**src/rtl/nop_tag_pipeline.sv**
```systemverilog
`default_nettype none
// ============================================================================
// Module   : nop_tag_pipeline
// Purpose  : NOP flag + sideband tag delay line with run-time latency tap,
//            stall, synchronous flush and in-flight occupancy count.
// Revision : 1.0  initial release
// ============================================================================
module nop_tag_pipeline #(
  parameter int TagWidth  = 8,
  parameter int MaxStages = 16,
  parameter int LatW      = 5,
  parameter int CntW      = 5
) (
  input  logic                clk,
  input  logic                aclr,
  input  logic                en,
  input  logic                flush,
  input  logic [LatW-1:0]     lat_sel,
  input  logic                NOPIn,
  input  logic [TagWidth-1:0] TagIn,
  output logic                NOPOut,
  output logic [TagWidth-1:0] TagOut,
  output logic [CntW-1:0]     inflight,
  output logic                drained
);

  logic [MaxStages-1:0]               nop_q, nop_d;
  logic [MaxStages-1:0][TagWidth-1:0] tag_q, tag_d;
  logic [LatW-1:0]                    tap_idx;
  logic [CntW-1:0]                    cnt;

  always_comb begin
    nop_d = nop_q;
    tag_d = tag_q;
    if (flush) begin
      nop_d = '1;
      tag_d = '0;
    end else if (en) begin
      nop_d = {nop_q[MaxStages-2:0], NOPIn};
      // Bubbles always enter with a zero tag so downstream never sees stale tags.
      tag_d = {tag_q[MaxStages-2:0], (NOPIn ? {TagWidth{1'b0}} : TagIn)};
    end
  end

  always_ff @(posedge clk or posedge aclr) begin
    if (aclr) begin
      nop_q <= '1;
      tag_q <= '0;
    end else begin
      nop_q <= nop_d;
      tag_q <= tag_d;
    end
  end

  // Tap index is L-1, with lat_sel clamped into 1..MaxStages.
  always_comb begin
    if (lat_sel == '0)
      tap_idx = '0;
    else if (lat_sel > LatW'(MaxStages))
      tap_idx = LatW'(MaxStages - 1);
    else
      tap_idx = lat_sel - LatW'(1);
  end

  always_comb begin
    NOPOut = 1'b1;
    TagOut = '0;
    cnt    = '0;
    for (int i = 0; i < MaxStages; i++) begin
      if (LatW'(i) == tap_idx) begin
        NOPOut = nop_q[i];
        TagOut = tag_q[i];
      end
      if ((LatW'(i) <= tap_idx) && !nop_q[i])
        cnt = cnt + CntW'(1);
    end
  end

  assign inflight = cnt;
  assign drained  = (cnt == '0);

endmodule
`default_nettype wire

```
**config.mk**
```make
export PLATFORM = ihp-sg13g2
export DESIGN_NAME = nop_tag_pipeline
export DESIGN_NICKNAME = d
export VERILOG_FILES = /design/src/rtl/nop_tag_pipeline.sv
export SDC_FILE = /design/constraint.sdc
export NUM_CORES = 1
export LEC_CHECK = 0
export BUFFER_PORTS_ARGS = -buffer_cell sg13g2_buf_2
export CAP_MARGIN = 20
export CORE_MARGIN = 20
export CORE_UTILIZATION = 54
export DETAILED_ROUTE_END_ITERATION = 7
export GPL_ROUTABILITY_DRIVEN = 0
export PLACE_DENSITY = 0.73
export SYNTH_ARGS = -nofsm -noshare
export SYNTH_HDL_FRONTEND = slang
export SYNTH_SLANG_ARGS = --single-unit
```
**constraint.sdc**
```tcl
create_clock -name clk -period 3.4 [get_ports clk]
set_input_delay 0.34 -clock clk [delete_from_list [all_inputs] [get_ports clk]]
set_output_delay 0.34 -clock clk [all_outputs]
set_load 0.01 [all_outputs]
```
**ihp-sg13g2_excerpts/config.mk**
```make
# Excerpt of ihp-sg13g2/config.mk
# The design's config.mk overrides what is set with ?=.
export DONT_USE_CELLS += \
sg13g2_lgcp_1 \
sg13g2_sighold \
sg13g2_slgcp_1 \
sg13g2_dfrbp_2
export IO_PLACER_V ?= Metal2
export IO_PLACER_H ?= Metal3
export CORE_MARGIN ?= 17.5
export PLACE_DENSITY ?= 0.65
export MIN_ROUTING_LAYER    ?= Metal2
export MAX_ROUTING_LAYER    ?= Metal5
```
**ihp-sg13g2_excerpts/tech.lef**
```lef
# Excerpt of ihp-sg13g2/lef/sg13g2_tech.lef
LAYER Metal1
  TYPE ROUTING ;
  DIRECTION HORIZONTAL ;
  PITCH 0.42 ;
  WIDTH 0.16 ;
END Metal1
LAYER Metal2
  TYPE ROUTING ;
  DIRECTION VERTICAL ;
  PITCH 0.48 ;
  WIDTH 0.20 ;
END Metal2
LAYER Metal3
  TYPE ROUTING ;
  DIRECTION HORIZONTAL ;
  PITCH 0.42 ;
  WIDTH 0.20 ;
END Metal3
LAYER Metal4
  TYPE ROUTING ;
  DIRECTION VERTICAL ;
  PITCH 0.48 ;
  WIDTH 0.20 ;
END Metal4
LAYER Metal5
  TYPE ROUTING ;
  DIRECTION HORIZONTAL ;
  PITCH 0.42 ;
  WIDTH 0.20 ;
END Metal5
# Excerpt of ihp-sg13g2/lef/sg13g2_stdcell.lef
SITE CoreSite
  CLASS CORE ;
  SIZE 0.48 BY 3.78 ;
END CoreSite
```
**ihp-sg13g2_excerpts/setRC.tcl**
```tcl
# Excerpt of ihp-sg13g2/setRC.tcl
# Resistance in kohm and capacitance in pF, per um of wire. Final timing uses extracted values instead.
set_layer_rc -layer Metal2 -resistance 2.53519E-03 -capacitance 1.69121E-04
set_layer_rc -layer Metal3 -resistance 1.54329E-03 -capacitance 1.82832E-04
set_layer_rc -layer Metal4 -resistance 6.31424E-04 -capacitance 1.66454E-04
set_layer_rc -layer Metal5 -resistance 6.84051E-04 -capacitance 8.57431E-05
set_wire_rc -signal -resistance 2.07259E-03 -capacitance 1.73072E-04
set_wire_rc -clock -resistance 2.48603E-03 -capacitance 1.44812E-04
```
**ihp-sg13g2_excerpts/cells.lib**
```liberty
/* An excerpt, not the whole library; the values are those that the flow read. Cells: for some kinds
   of gate, the type with the most instances after synthesis of the first run. Some cells of the
   worst setup path after layout of the first run are included. Delay tables are given for some arcs
   of that path. Of an arc's conditions, only those that set its delay on the path are kept. Other
   cells, attributes and tables are omitted. */
/* ihp-sg13g2/lib/sg13g2_stdcell_typ_1p20V_25C.lib */
library (sg13g2_stdcell_typ_1p20V_25C) {
  delay_model : table_lookup;
  capacitive_load_unit (1,pf);
  leakage_power_unit : "1pW";
  time_unit : "1ns";
  voltage_unit : "1V";
  nom_temperature : 25;
  nom_voltage : 1.2;
  operating_conditions (sg13g2_stdcell_typ_1p20V_25C) {
    process : 1;
    temperature : 25;
    voltage : 1.2;
  }
  lu_table_template (TIMING_DELAY_7x7ds1) {
    variable_1 : input_net_transition;
    variable_2 : total_output_net_capacitance;
  }
  cell (sg13g2_a21o_1) {
    area : 12.7008;
    pin (X) {
      direction : "output";
      function : "((A1*A2)+B1)";
      max_capacitance : 0.3;
      timing () {
        related_pin : "A2";
        timing_sense : positive_unate;
        timing_type : combinational;
        when : "!B1";
        cell_fall (TIMING_DELAY_7x7ds1) {
          index_1 ("0.0186, 0.0966, 0.174, 0.3294, 0.6408, 1.263, 2.5074");
          index_2 ("0.001, 0.0234, 0.039, 0.0648, 0.108, 0.18, 0.3");
          values ( \
            "0.100553, 0.165033, 0.201213, 0.259171, 0.355489, 0.515701, 0.782203", \
            "0.131804, 0.196942, 0.23306, 0.291116, 0.387456, 0.548023, 0.814058", \
            "0.153553, 0.220067, 0.256482, 0.31468, 0.411171, 0.57123, 0.837844", \
            "0.18601, 0.25557, 0.292401, 0.350942, 0.447564, 0.607951, 0.87445", \
            "0.229472, 0.306266, 0.343796, 0.40263, 0.499519, 0.660145, 0.926723", \
            "0.282862, 0.371853, 0.412092, 0.472445, 0.56862, 0.728643, 0.996356", \
            "0.351107, 0.459021, 0.503041, 0.567354, 0.664991, 0.826321, 1.09324" \
          );
        }
      }
    }
    pin (A1) {
      direction : "input";
      capacitance : 0.00271758;
      rise_capacitance : 0.00270998;
      fall_capacitance : 0.00272519;
    }
    pin (A2) {
      direction : "input";
      capacitance : 0.00280734;
      rise_capacitance : 0.00285139;
      fall_capacitance : 0.00276328;
    }
    pin (B1) {
      direction : "input";
      capacitance : 0.00263163;
      rise_capacitance : 0.00269596;
      fall_capacitance : 0.00256731;
    }
  }
  cell (sg13g2_a21oi_1) {
    area : 9.072;
    cell_leakage_power : 114.477;
    pin (Y) {
      direction : "output";
      function : "!((A1*A2)+B1)";
      max_capacitance : 0.3;
    }
    pin (A1) {
      direction : "input";
      capacitance : 0.00301392;
      rise_capacitance : 0.00298592;
      fall_capacitance : 0.00304192;
    }
    pin (A2) {
      direction : "input";
      capacitance : 0.00304949;
      rise_capacitance : 0.00309582;
      fall_capacitance : 0.00300316;
    }
    pin (B1) {
      direction : "input";
      capacitance : 0.00287829;
      rise_capacitance : 0.0029488;
      fall_capacitance : 0.00280779;
    }
  }
  cell (sg13g2_buf_1) {
    area : 7.2576;
    cell_leakage_power : 110.317;
    pin (X) {
      direction : "output";
      function : "A";
      max_capacitance : 0.3;
      timing () {
        related_pin : "A";
        timing_sense : positive_unate;
        timing_type : combinational;
        cell_fall (TIMING_DELAY_7x7ds1) {
          index_1 ("0.0186, 0.0966, 0.174, 0.3294, 0.6408, 1.263, 2.5074");
          index_2 ("0.001, 0.0234, 0.039, 0.0648, 0.108, 0.18, 0.3");
          values ( \
            "0.0526983, 0.107891, 0.142774, 0.200168, 0.296146, 0.455843, 0.722237", \
            "0.0854813, 0.142136, 0.177085, 0.234525, 0.330515, 0.491617, 0.756459", \
            "0.105421, 0.163464, 0.198522, 0.256115, 0.352066, 0.511884, 0.778005", \
            "0.132725, 0.194589, 0.229552, 0.287209, 0.383192, 0.54323, 0.809102", \
            "0.16867, 0.237272, 0.27227, 0.32979, 0.425438, 0.585066, 0.851331", \
            "0.212305, 0.292907, 0.329177, 0.387075, 0.482603, 0.641712, 0.908017", \
            "0.262584, 0.362418, 0.402889, 0.463657, 0.559591, 0.719389, 0.985341" \
          );
        }
      }
    }
    pin (A) {
      direction : "input";
      capacitance : 0.00226339;
      rise_capacitance : 0.00229273;
      fall_capacitance : 0.00223405;
    }
  }
  cell (sg13g2_dfrbpq_1) {
    area : 48.9888;
    cell_leakage_power : 510.516;
    pin (Q) {
      direction : "output";
      function : "IQ";
      max_capacitance : 0.3;
    }
    pin (CLK) {
      direction : "input";
      capacitance : 0.00276968;
      rise_capacitance : 0.00296935;
      fall_capacitance : 0.00253673;
    }
    pin (D) {
      direction : "input";
      capacitance : 0.00141962;
      rise_capacitance : 0.00140953;
      fall_capacitance : 0.00142972;
    }
    pin (RESET_B) {
      direction : "input";
      capacitance : 0.00508666;
      rise_capacitance : 0.00509659;
      fall_capacitance : 0.00507838;
    }
    ff (IQ,IQN) {
      clear : "RESET_B'";
      clocked_on : "CLK";
      next_state : "D";
    }
  }
  cell (sg13g2_nand2_1) {
    area : 7.2576;
    cell_leakage_power : 81.2456;
    pin (Y) {
      direction : "output";
      function : "!(A*B)";
      max_capacitance : 0.3;
    }
    pin (A) {
      direction : "input";
      capacitance : 0.00288593;
      rise_capacitance : 0.00292764;
      fall_capacitance : 0.00284422;
    }
    pin (B) {
      direction : "input";
      capacitance : 0.00297812;
      rise_capacitance : 0.00309603;
      fall_capacitance : 0.0028602;
    }
  }
  cell (sg13g2_nor4_1) {
    area : 10.8864;
    pin (Y) {
      direction : "output";
      function : "!(A+B+C+D)";
      max_capacitance : 0.3;
      timing () {
        related_pin : "B";
        timing_sense : negative_unate;
        timing_type : combinational;
        cell_rise (TIMING_DELAY_7x7ds1) {
          index_1 ("0.0186, 0.0966, 0.174, 0.3294, 0.6408, 1.263, 2.5074");
          index_2 ("0.001, 0.0234, 0.039, 0.0648, 0.108, 0.18, 0.3");
          values ( \
            "0.110973, 0.377816, 0.561058, 0.863887, 1.37066, 2.21586, 3.62286", \
            "0.136035, 0.404107, 0.587948, 0.891238, 1.39861, 2.24406, 3.65119", \
            "0.152795, 0.425111, 0.609337, 0.912966, 1.42021, 2.26533, 3.6744", \
            "0.176436, 0.465207, 0.650311, 0.954239, 1.46609, 2.30749, 3.71512", \
            "0.20601, 0.536736, 0.730395, 1.03846, 1.54689, 2.39279, 3.80151", \
            "0.242056, 0.649116, 0.865109, 1.19216, 1.71385, 2.56176, 3.97013", \
            "0.303205, 0.820733, 1.07775, 1.44935, 2.01475, 2.89457, 4.31428" \
          );
        }
      }
    }
    pin (A) {
      direction : "input";
      capacitance : 0.00298675;
      rise_capacitance : 0.0029524;
      fall_capacitance : 0.00302109;
    }
    pin (B) {
      direction : "input";
      capacitance : 0.003003;
      rise_capacitance : 0.00299387;
      fall_capacitance : 0.00301212;
    }
    pin (C) {
      direction : "input";
      capacitance : 0.00297233;
      rise_capacitance : 0.00298617;
      fall_capacitance : 0.00295848;
    }
    pin (D) {
      direction : "input";
      capacitance : 0.00283259;
      rise_capacitance : 0.00292446;
      fall_capacitance : 0.00274073;
    }
  }
}
```
The excerpt's cells in the synthesized netlist of the first run
Cells by type
  a21oi_1: number 165, area of all instances 1496.9 um^2
  nand2_1: number 164, area of all instances 1190.2 um^2
  dfrbpq_1: number 144, area of all instances 7054.4 um^2
  buf_1: number 71, area of all instances 515.3 um^2
  a21o_1: number 9, area of all instances 114.3 um^2
  nor4_1: number 4, area of all instances 43.5 um^2
  other types (30): number 462, area of all instances 4713.0 um^2
  all cells: number 1019, area of all instances 15127.6 um^2

Worst setup path after layout of the first run, arc by arc
Extracted parasitics: loads include the wires, and delays are computed at the effective capacitance, not at the whole load.
Launch
  path type: input to output
  arrival at the input port: 0.3400 ns
Arcs
  buf_2: timing arc A->X, transitions fall->fall, wire delay to the input 0.0001 ns, input slew 0.0002 ns, load capacitance 0.0138 pF, arc delay 0.0694 ns
  buf_1: timing arc A->X, transitions fall->fall, wire delay to the input 0.0003 ns, input slew 0.0326 ns, load capacitance 0.0309 pF, arc delay 0.1306 ns
  nor3_1: timing arc A->Y, transitions fall->rise, wire delay to the input 0.0003 ns, input slew 0.1014 ns, load capacitance 0.0167 pF, arc delay 0.2445 ns
  mux2_2: timing arc S->X, transitions rise->fall, wire delay to the input 0.0002 ns, input slew 0.2390 ns, load capacitance 0.0161 pF, arc delay 0.2532 ns
  a21oi_1: timing arc A2->Y, transitions fall->rise, wire delay to the input 0.0003 ns, input slew 0.0555 ns, load capacitance 0.0171 pF, arc delay 0.1644 ns
  nor3_2: timing arc B->Y, transitions rise->fall, wire delay to the input 0.0002 ns, input slew 0.1667 ns, load capacitance 0.0159 pF, arc delay 0.0964 ns
  nor4_1: timing arc B->Y, transitions fall->rise, wire delay to the input 0.0001 ns, input slew 0.0620 ns, load capacitance 0.0094 pF, arc delay 0.2255 ns
  o21ai_1: timing arc A1->Y, transitions rise->fall, wire delay to the input 0.0001 ns, input slew 0.2131 ns, load capacitance 0.0146 pF, arc delay 0.1698 ns
  a22oi_1: timing arc B1->Y, transitions fall->rise, wire delay to the input 0.0002 ns, input slew 0.1305 ns, load capacitance 0.0103 pF, arc delay 0.1562 ns
  o21ai_1: timing arc A1->Y, transitions rise->fall, wire delay to the input 0.0001 ns, input slew 0.1325 ns, load capacitance 0.0152 pF, arc delay 0.1503 ns
  buf_1: timing arc A->X, transitions fall->fall, wire delay to the input 0.0002 ns, input slew 0.1137 ns, load capacitance 0.0068 pF, arc delay 0.1046 ns
  a21o_1: timing arc A2->X, transitions fall->fall, wire delay to the input 0.0001 ns, input slew 0.0329 ns, load capacitance 0.0039 pF, arc delay 0.1145 ns
  a21o_1: timing arc A1->X, transitions fall->fall, wire delay to the input 0.0000 ns, input slew 0.0314 ns, load capacitance 0.0107 pF, arc delay 0.1245 ns
  a21oi_2: timing arc A2->Y, transitions fall->rise, wire delay to the input 0.0000 ns, input slew 0.0489 ns, load capacitance 0.0175 pF, arc delay 0.1108 ns
  mux2_1: timing arc S->X, transitions rise->fall, wire delay to the input 0.0001 ns, input slew 0.1047 ns, load capacitance 0.0036 pF, arc delay 0.1820 ns
  nor3_1: timing arc A->Y, transitions fall->rise, wire delay to the input 0.0000 ns, input slew 0.0379 ns, load capacitance 0.0064 pF, arc delay 0.1313 ns
  buf_2: timing arc A->X, transitions rise->rise, wire delay to the input 0.0001 ns, input slew 0.1196 ns, load capacitance 0.0143 pF, arc delay 0.1214 ns
At the end point
  data arrival time: 2.8921 ns
  data required time: 3.0600 ns
  path slack: 0.1679 ns

==> summary.txt, run 1 <==
io pins = 33
Synth area leader = dfrbpq_1
via count = 7737
worst rel slew slack = 74.6%
Max Root-Sink Buffers = 3
final count of hold timing violations = 0
DRC = 0
most instantiated cells after synthesis = 165 x a21oi_1, 164 x nand2_1, 152 x nand2b_1
leakage power = 0.715 µW
Max-Cap Viols = 0
DRT Pass-1 Iters = 5
first-pass GRT wire length = 48200 µm
share of post-route cells with drive strength above 1 = 8.21%
fin cells = 1157
vias in the first global route = 7514
type of destination of the critical path = output port
PortBufs = 32
worst hold slack = 135 ps
Tightest Hold Check Type = in -> reg
Die Y = 207 µm
global-route usage over all layers = 9.60%
fin. max-slew vios = 0
Die Width = 207 µm
CTS Buf Count = 49
Setup crit start kind = input pin
final net count = 1161
grt Metal2 use = 25.0%
Slew @ Worst Pin = 636 ps
register area share after synthesis = 46.6%
post-synth cell types = 36
Via density = 6.69
crit path from = lat_sel[3]
GRT Metal4 Usage = 0.157%
Syn Nets = 1037
TritonCTS clock tree = built
synthesis-to-finish area growth = 13.7%
CTS Hold Bufs = 0
Gate Count Post-Synth = 1019
clk root buf = buf_8
Setup Skew = 10.7 ps
Design Power = 4530 µW
routed len/inst = 26.2 µm
placed cells = 1086
synthesized flop and latch total = 144
maximum vdd ir drop = 5.08 mV
pwr dens = 263 nW/µm²
largest net degree at the start of global routing = 17
final wirelength = 30300 µm
CTS H-tree lvls = 5
worst-path fanout max = 7
CP Class = in -> out
dpl hpwl = 21600 µm
hold_sp = flush
Synth area leaders = dfrbpq_1 47%, a21oi_1 9.9%, nand2b_1 9.1%
Final Setup Violations = 0
Reg clk slew, reported paths = 20 ps
Max Freq = 0.309 GHz
n_diodes = 0
initial antenna violation count = 0
failing checks = fanout limit
Final ANT Viol Nets = 0
Avg Cell Area, Syn = 14.8 µm²
area share of the largest cell type after synthesis = 46.6%
CP required = 3060 ps
Skew-Pair Late Insertion Delay = 380 ps
Initial DRC Count = 458
CORE AREA = 27200 µm²
Period Utilization, post-route = 95.1%
ys flop type = dfrbpq_1
Syn. warnings = 1
n_taps = 0
run status = complete, but fails checks
Reg-to-Reg Start = nop_q[0]$_DFFE_PP1P_
clk sink count = 144
area of the mapped netlist = 15100 µm²
initial core utilization = 55.7%
placement row count = 43
Worst Path Arrival = 2890 ps
total global routing overflow = 0
max-fanout violation count = 1
count leader, synth = a21oi_1
GRT busiest layer = Metal2
Tmin final = 3230 ps
GR Util Metal3 = 14.4%
die area = 43000 µm²
[flip-flops by register name, indices dropped and copies added, names as in the netlist]
| register | count |
|---|---|
| tag_q | 128 |
| nop_q | 16 |
[routing by layer]
metal   vias to the layer above  wire length [µm]  part of all wire, %
Metal1                     3897                 -                    -
Metal2                     3653             16400                   54
Metal3                      185             12900                   42
Metal4                        2              1080                  3.6
Metal5                        -                 2               0.0066
[final cells by class]
| cell class | count | area [µm²] |
|---|---|---|
| flip-flops and latches | 144 | 7050 |
| inverters | 8 | 43.5 |
| clock inverters | 16 | 87.1 |
| clock buffers | 49 | 1500 |
| repair buffers | 157 | 1200 |
| fillers | 1397 | 9940 |
| multi-input cells | 783 | 7320 |
[worst max-delay path, stage by stage]
cell	delay (ps)
buf_2	70
buf_1	130
nor3_1	240
mux2_2	250
a21oi_1	160
nor3_2	100
nor4_1	230
o21ai_1	170
a22oi_1	160
o21ai_1	150
buf_1	100
a21o_1	110
a21o_1	120
a21oi_2	110
mux2_1	180
nor3_1	130
buf_2	120
[path summary, 6_finish.rpt]
path | cells past startpoint | endpoint | slack, ps
min | 2 | tag_q[125]$_DFFE_PP0P_ | 130
min in group asynchronous | 3 | tag_q[70]$_DFFE_PP0P_ | 420
max | 17 | inflight[3] | 170
max in group asynchronous | 5 | tag_q[93]$_DFFE_PP0P_ | 2300
min reg2reg | 2 | tag_q[62]$_DFFE_PP0P_ | 310
max reg2reg | 4 | nop_q[0]$_DFFE_PP1P_ | 2650
[per-stage QoR]
stage               instance area [µm²]  utilization [%]  worst slack, ps  setup TNS (ps)
finish                            17200             63.4              168               0
global route                      17200             63.4            -23.5           -23.5
CTS                               17100             63.1              195               0
detailed placement                15500             57.2              248               0
global placement                  15500             57.2              284               0
floorplan                         15100                -              396               0
[cells by family (layout without fill, tap and decap cells)]
family                    count (synthesis)  in the layout  share of synthesized area (%)
DFF                                     144            144                           46.6
and+or+nand+nor                         479            479                           27.5
buffers and inverters                    92            230                           5.21
muxes                                     7              7                          0.852
xor gates and xnor gates                 20             20                           1.92
AOI/OAI and AO/OA                       277            277                           17.9
[report_power, final]
part / internal [µW] / switching [µW]
logic: 72.5 / 117
registers: 2300 / 5.23
clock network: 1410 / 622
total: 3780 / 744
[cells in the final DEF (no fill, tap or decap), types with 8 or more instances in the layout]
cell type  Yosys  layout
a21oi_1      165     164
nand2_1      164     163
nand2b_1     152     152
dfrbpq_1     144     144
buf_1         71     122
a22oi_1       70      70
nor2_1        36      36
buf_2          5      35
buf_8          4      33
o21ai_1       27      27
inv_1          8      24
nand4_1       24      24
nand3_1       23      23
xnor2_1       19      19
buf_16         1      16
or2_1         15      15
nand3b_1      13      13
nor3_1        11      10
a21o_1         9       9
and2_1         9       9
nor2b_1        8       8
[what timing repair did]
action | in CTS | in global routing
setup buffers | 0 | 6
endpoints found under the hold margin | 0 | 0
endpoints found under the setup margin | 0 | 2
gates resized for setup | 0 | 5
Power figures use the tool's default switching activity.
==> run 2, diff against run 1 <==
- PLACE_DENSITY: 0.73 -> 0.76
- clock period: 3.4 -> 2.8 ns (I/O delays scaled with it)
==> run 2 against run 1 <==
  * The run ends with fanout limit, setup timing unresolved
  * Worst setup slack got worse by 200 ps
  * Via count up 4.8%
  * Combinational power rose by 29%
  * Sequential power grew 21%
  * Register-to-register slack lost 660 ps
  * First-iteration DRC count shrank 16%
  * Critical path type is now reg -> out
  * Largest cell class unchanged
==> summary.txt, run 2 (synthesis gave the netlist of run 1 again) <==
CTS Buf Count = 49 (unchanged)
Max-Cap Viols = 0 (unchanged)
Via density = 6.69 (about the same)
type of destination of the critical path = output port
io pins = 33 (unchanged)
WL Metal2 = 16900 µm (+3.4%)
die area = 43000 µm² (unchanged)
CP Class = reg -> out
Die Width = 207 µm (unchanged)
pwr dens = 311 nW/µm² (+18%)
leakage power = 0.700 µW (-2.1%)
routed len/inst = 26.2 µm (-0.25%)
Fin Setup TNS = -59.4 ps (-59.4 ps)
DRC = 0 (unchanged)
CTS H-tree lvls = 5 (unchanged)
final net count = 1216 (+4.7%)
total global routing overflow = 0 (unchanged)
placed cells = 1111 (+2.3%)
synthesis-to-finish area growth = 17.2%
vias in the first global route = 7492 (-0.29%)
TritonCTS clock tree = built
n_taps = 0 (unchanged)
final count of hold timing violations = 0 (unchanged)
clk sink count = 144 (unchanged)
share of post-route cells with drive strength above 1 = 10.1% (+1.9 points)
via count = 8108 (+4.8%)
clk root buf = buf_8
hold_sp = TagIn[7]
Multi-input gate area = 7380 µm² (+0.84%)
min setup slack post-route = -34.2 ps (-202 ps)
n_diodes = 0 (unchanged)
Final ANT Viol Nets = 0 (unchanged)
Design Power = 5510 µW (+22%)
post-route cell area = 17700 µm² (+3.0%)
commonest non-fill, non-tap cell in the layout = buf_1
Metal4 WL post-DR = 1820 µm (+68%)
fin. max-slew vios = 0 (unchanged)
worst-path fanout max = 5 (-2)
dpl hpwl = 22100 µm (+2.4%)
maximum vdd ir drop = 6.87 mV (+35%)
first-pass GRT wire length = 48800 µm (+1.1%)
top flop regs = tag_q x128, nop_q x16
Setup crit start kind = register
Reg-to-Reg Start = nop_q[0]$_DFFE_PP1P_
Comb pwr share = 4.4% (+0.2 points)
internal power = 4600 µW (+22%)
CTS Hold Bufs = 0 (unchanged)
Die Y = 207 µm (unchanged)
global-route usage over all layers = 9.63% (+0.032 points)
switching power = 903 µW (+21%)
Slew @ Worst Pin = 640 ps (+4.07 ps)
CORE AREA = 27200 µm² (unchanged)
initial antenna violation count = 0 (unchanged)
DRT Pass-1 Iters = 5 (unchanged)
max-fanout violation count = 1 (unchanged)
Tmin final = 2830 ps
Hold Path Depth = 3 (+1)
worst rel slew slack = 74.5% (-0.16 points)
Tightest Hold Check Type = in -> reg
final wirelength = 31700 µm (+4.5%)
CP required = 2520 ps (-540 ps)
run status = complete, but fails checks
Fill cells = 1331 (-4.7%)
Worst Path Arrival = 2550 ps (-340 ps)
Reg with most FFs = tag_q
worst hold slack = 98.4 ps (-36.6 ps)
Sw Ratio = 16.4% (-0.040 points)
Largest register FFs = 128 (unchanged)
FF-to-FF path depth = 4 (unchanged)
Initial DRC Count = 383 (-16%)
placement row count = 43 (unchanged)
Setup Skew = 5.13 ps (-5.57 ps)
RSZ-0062 raised after global routing = yes
fin cells = 1212 (+4.8%)
DR WL Metal3 = 12900 µm (+0.41%)
failing checks = fanout limit, setup timing
Period Utilization, post-route = 101%
Skew-Pair Late Insertion Delay = 370 ps (about the same)
crit path from = nop_q[2]$_DFFE_PP1P_
Max Freq = 0.353 GHz
initial core utilization = 55.7% (unchanged)
Reg clk slew, reported paths = 30 ps (about the same)
Final Setup Violations = 2 (+2)
Placement Cell Area = 15700 µm² (+1.3%)
register area = 7060 µm² (+0.13%)
clock power share = 44.6% (-0.2 points)
Max Root-Sink Buffers = 3 (unchanged)
largest net degree at the start of global routing = 17 (unchanged)
PortBufs = 32 (unchanged)
portion of total power attributed to sequential cells = 50.9% (about the same)
most frequent cells in the layout = 167 x buf_1, 161 x nand2_1, 160 x a21oi_1
## run 2: power by group through the flow
stage / Combinational, µW / Sequential [µW] / Clock (µW)
global placement: 230 / 2830 / 0
floorplan: 164 / 2830 / 0
CTS: 237 / 2800 / 2460
detailed placement: 233 / 2830 / 0
finish: 245 / 2800 / 2460
global route: 266 / 2800 / 2550
## run 2: critical path, cell delays in order, from the launching register on
cell and delay [ps]:
dfrbpq_2 190, buf_8 80, nand3b_1 140, buf_1 110
a21oi_2 100, o21ai_1 80, buf_2 110, a221oi_1 180
or3_1 140, and4_1 180, o21ai_1 110, buf_2 110
buf_1 60, and2_2 80, a21o_2 150, buf_1 70
buf_2 70, nor4_2 80, buf_2 120
## run 2: final cells by class
type,instances,area share [%]
multi-input cells,783,41.6
clock buffers,49,8.49
inverters,8,0.256
repair buffers,212,9.30
flip-flops and latches,144,39.8
clock inverters,16,0.491
## run 2: final timing paths
path                                     endpoint  slack (ps)
min reg2reg                 tag_q[47]$_DFFE_PP0P_         300
max reg2reg                  nop_q[0]$_DFFE_PP1P_        1990
min                          tag_q[7]$_DFFE_PP0P_         100
max                                       drained         -30
max in group asynchronous   tag_q[98]$_DFFE_PP0P_        1830
min in group asynchronous  tag_q[110]$_DFFE_PP0P_         170
## run 2: metrics by stage
step           setup slack (ps)  utilization, %
3_3_place_gp               24.8            58.0
5_1_grt                    -226            65.3
4_1_cts                    1.71            64.3
3_5_place_dp              -32.4            58.0
2_1_floorplan               202               -
6_report                  -34.2            65.3
## run 2: routing by layer
metal | vias up | share of wire, % | track usage, %
Metal3 | 259 | 41 | 13.9
Metal4 | 6 | 5.7 | 0.365
Metal1 | 4013 | - | -
Metal2 | 3830 | 53 | 25.7
Metal5 | - | 0.069 | 0
## run 2: what timing repair did
item | 4_1_cts | 5_1_grt
endpoints found under the setup margin | 5 | 5
pin swaps | 16 | 35
resized for setup | 11 | 20
endpoints found under the hold margin | 0 | 0
setup buffers | 13 | 24
==> run 3, diff against run 2 <==
- PLACE_DENSITY: 0.76 -> 0.73
- clock period: 2.8 -> 3.15 ns (I/O delays scaled with it)
==> run 3 against run 2 <==
  * The run ends with fanout limit unresolved
  * Design area down 2.0%
  * Sequential share of layout area up 0.80 points
  * Die area unchanged
  * Worst setup slack better by 200 ps
  * Wire length down 3.1%
  * Combinational power down 16%
  * First-iteration DRC count up 17%
  * Hold slack better by 25 ps
  * Final cell count down 3.4%
  * Critical path type unchanged
==> summary.txt, run 3 (synthesis gave the netlist of run 1 again) <==
global-route usage over all layers = 9.71% (+0.076 points)
Slew @ Worst Pin = 635 ps (-5.74 ps)
vias in the first global route = 7424 (-0.91%)
final wirelength = 30700 µm (-3.1%)
Max Root-Sink Buffers = 3 (unchanged)
worst rel slew slack = 74.7% (+0.23 points)
max-fanout violation count = 1 (unchanged)
register area = 7060 µm² (about the same)
pwr dens = 281 nW/µm² (-9.5%)
Initial DRC Count = 447 (+17%)
Comb pwr share = 4.2% (-0.2 points)
Worst Path Arrival = 2670 ps (+120 ps)
CTS H-tree lvls = 5 (unchanged)
via count = 7781 (-4.0%)
Tmin final = 2990 ps
Die Width = 207 µm (unchanged)
switching power = 798 µW (-12%)
io pins = 33 (unchanged)
Largest register FFs = 128 (unchanged)
die area = 43000 µm² (unchanged)
Design Power = 4880 µW (-11%)
Placement Cell Area = 15600 µm² (-1.1%)
CP max stage delay = 210 ps (+20 ps)
initial antenna violation count = 0 (unchanged)
Max-Cap Viols = 0 (unchanged)
Bufs and invs on worst path = 3 (-5)
leakage power = 0.705 µW (+0.75%)
Die Y = 207 µm (unchanged)
Fill cells = 1395 (+4.8%)
worst hold slack = 123 ps (+24.8 ps)
Max stage delay cell, worst path = o21ai_1
post-route cell area = 17400 µm² (-2.0%)
TritonCTS clock tree = built
portion of total power attributed to sequential cells = 51.0% (about the same)
DRC = 0 (unchanged)
Setup crit start kind = register
Reg clk slew, reported paths = 30 ps (about the same)
clk root buf = buf_8
initial core utilization = 55.7% (unchanged)
Final ANT Viol Nets = 0 (unchanged)
fin. max-slew vios = 0 (unchanged)
DRT Pass-1 Iters = 5 (unchanged)
crit path cell chain = buf_8 > nand3_1 > mux2_2 > and3_2 > o21ai_1 > a21oi_1 > o21ai_1 > a22oi_1 > o21ai_1 > buf_1 > nand2_2 > o21ai_1 > a21o_2 > xnor2_1 > xnor2_1 > buf_2
Largest delay share family, worst path = compound AO/OA/AOI/OAI gates
Period Utilization, post-route = 94.8%
final net count = 1175 (-3.4%)
Multi-input gate area = 7340 µm² (-0.49%)
routed len/inst = 26.2 µm (+0.33%)
Sw Ratio = 16.3% (-0.067 points)
Via density = 6.64 (-0.67%)
n_taps = 0 (unchanged)
dpl hpwl = 22000 µm (-0.28%)
Fin Setup TNS = 0 ps (+59.4 ps)
Skew-Pair Late Insertion Delay = 370 ps (about the same)
PortBufs = 32 (unchanged)
clk sink count = 144 (unchanged)
CTS Buf Count = 49 (unchanged)
share of post-route cells with drive strength above 1 = 9.05% (-1.0 points)
Setup Skew = 5.79 ps (+0.660 ps)
failing checks = fanout limit
placement row count = 43 (unchanged)
worst-path fanout max = 6 (+1)
Final Setup Violations = 0 (-2)
total global routing overflow = 0 (unchanged)
internal power = 4090 µW (-11%)
run status = complete, but fails checks
Most common cell on crit path = o21ai_1
type of destination of the critical path = output port
maximum vdd ir drop = 5.04 mV (-27%)
Tightest Hold Check Type = in -> reg
top flop regs = tag_q x128, nop_q x16
final count of hold timing violations = 0 (unchanged)
synthesis-to-finish area growth = 14.8%
Max Freq = 0.335 GHz
CP required = 2830 ps (+310 ps)
Finished Core Util = 64.0% (-1.3 points)
Reg with most FFs = tag_q
largest net degree at the start of global routing = 17 (unchanged)
CORE AREA = 27200 µm² (unchanged)
CP Class = reg -> out
most frequent cells in the layout = 162 x nand2_1, 162 x a21oi_1, 152 x nand2b_1
clock power share = 44.7% (about the same)
n_diodes = 0 (unchanged)
first-pass GRT wire length = 48300 µm (-0.89%)
CTS Hold Bufs = 0 (unchanged)
run 3: changes by cell type in the layout (fill, tap and decap cells not counted), sizes merged:
| cell | before | now |
|---|---|---|
| buf | 261 | 220 |
run 3: path summary, 6_finish.rpt:
kind | cells past startpoint | slack [ps] | end | start
setup / recovery | 16 | 160 | inflight[2] | nop_q[2]$_DFFE_PP1P_
hold / removal | 2 | 120 | tag_q[125]$_DFFE_PP0P_ | flush
setup reg to reg | 4 | 2320 | nop_q[0]$_DFFE_PP1P_ | nop_q[0]$_DFFE_PP1P_
hold reg to reg | 2 | 300 | tag_q[46]$_DFFE_PP0P_ | tag_q[38]$_DFFE_PP0P_
max in group asynchronous | 5 | 2030 | nop_q[7]$_DFFE_PP1P_ | aclr
min in group asynchronous | 2 | 330 | tag_q[54]$_DFFE_PP0P_ | aclr
run 3: power by group through the flow:
stage / Combinational [µW] / Clock (µW) / Sequential, µW
2_1_floorplan: 146 / 0 / 2520
3_3_place_gp: 199 / 0 / 2510
3_5_place_dp: 202 / 0 / 2510
4_1_cts: 202 / 2190 / 2490
5_1_grt: 227 / 2280 / 2490
6_report: 207 / 2180 / 2490
run 3: repair_timing:
action	in CTS	in global routing
resized for setup	1	15
setup endpoints to repair	1	4
pin swaps	0	20
gates cloned	0	0
setup buffers	0	16
run 3: per-layer routing:
metal | wire length (µm) | GRT usage [%] | part of all wire, %
Metal2 | 16600 | 25.7 | 54
Metal3 | 12800 | 14.1 | 42
Metal4 | 1350 | 0.418 | 4.4
Metal5 | 0 | 0 | 0
run 3: area by class of cell:
cell class	count	share of cell area, %
flip-flops and latches	144	40.6
inverters	8	0.251
clock buffers	49	8.66
multi-input cells	783	42.3
clock inverters	16	0.502
repair buffers	171	7.66
run 3: through the flow:
stage / std cells / worst slack (ps)
floorplan: 1019 / 171
global placement: 1090 / 192
detailed placement: 1090 / 127
CTS: 1155 / 13.5
global route: 1171 / -37.0
finish: 1171 / 163
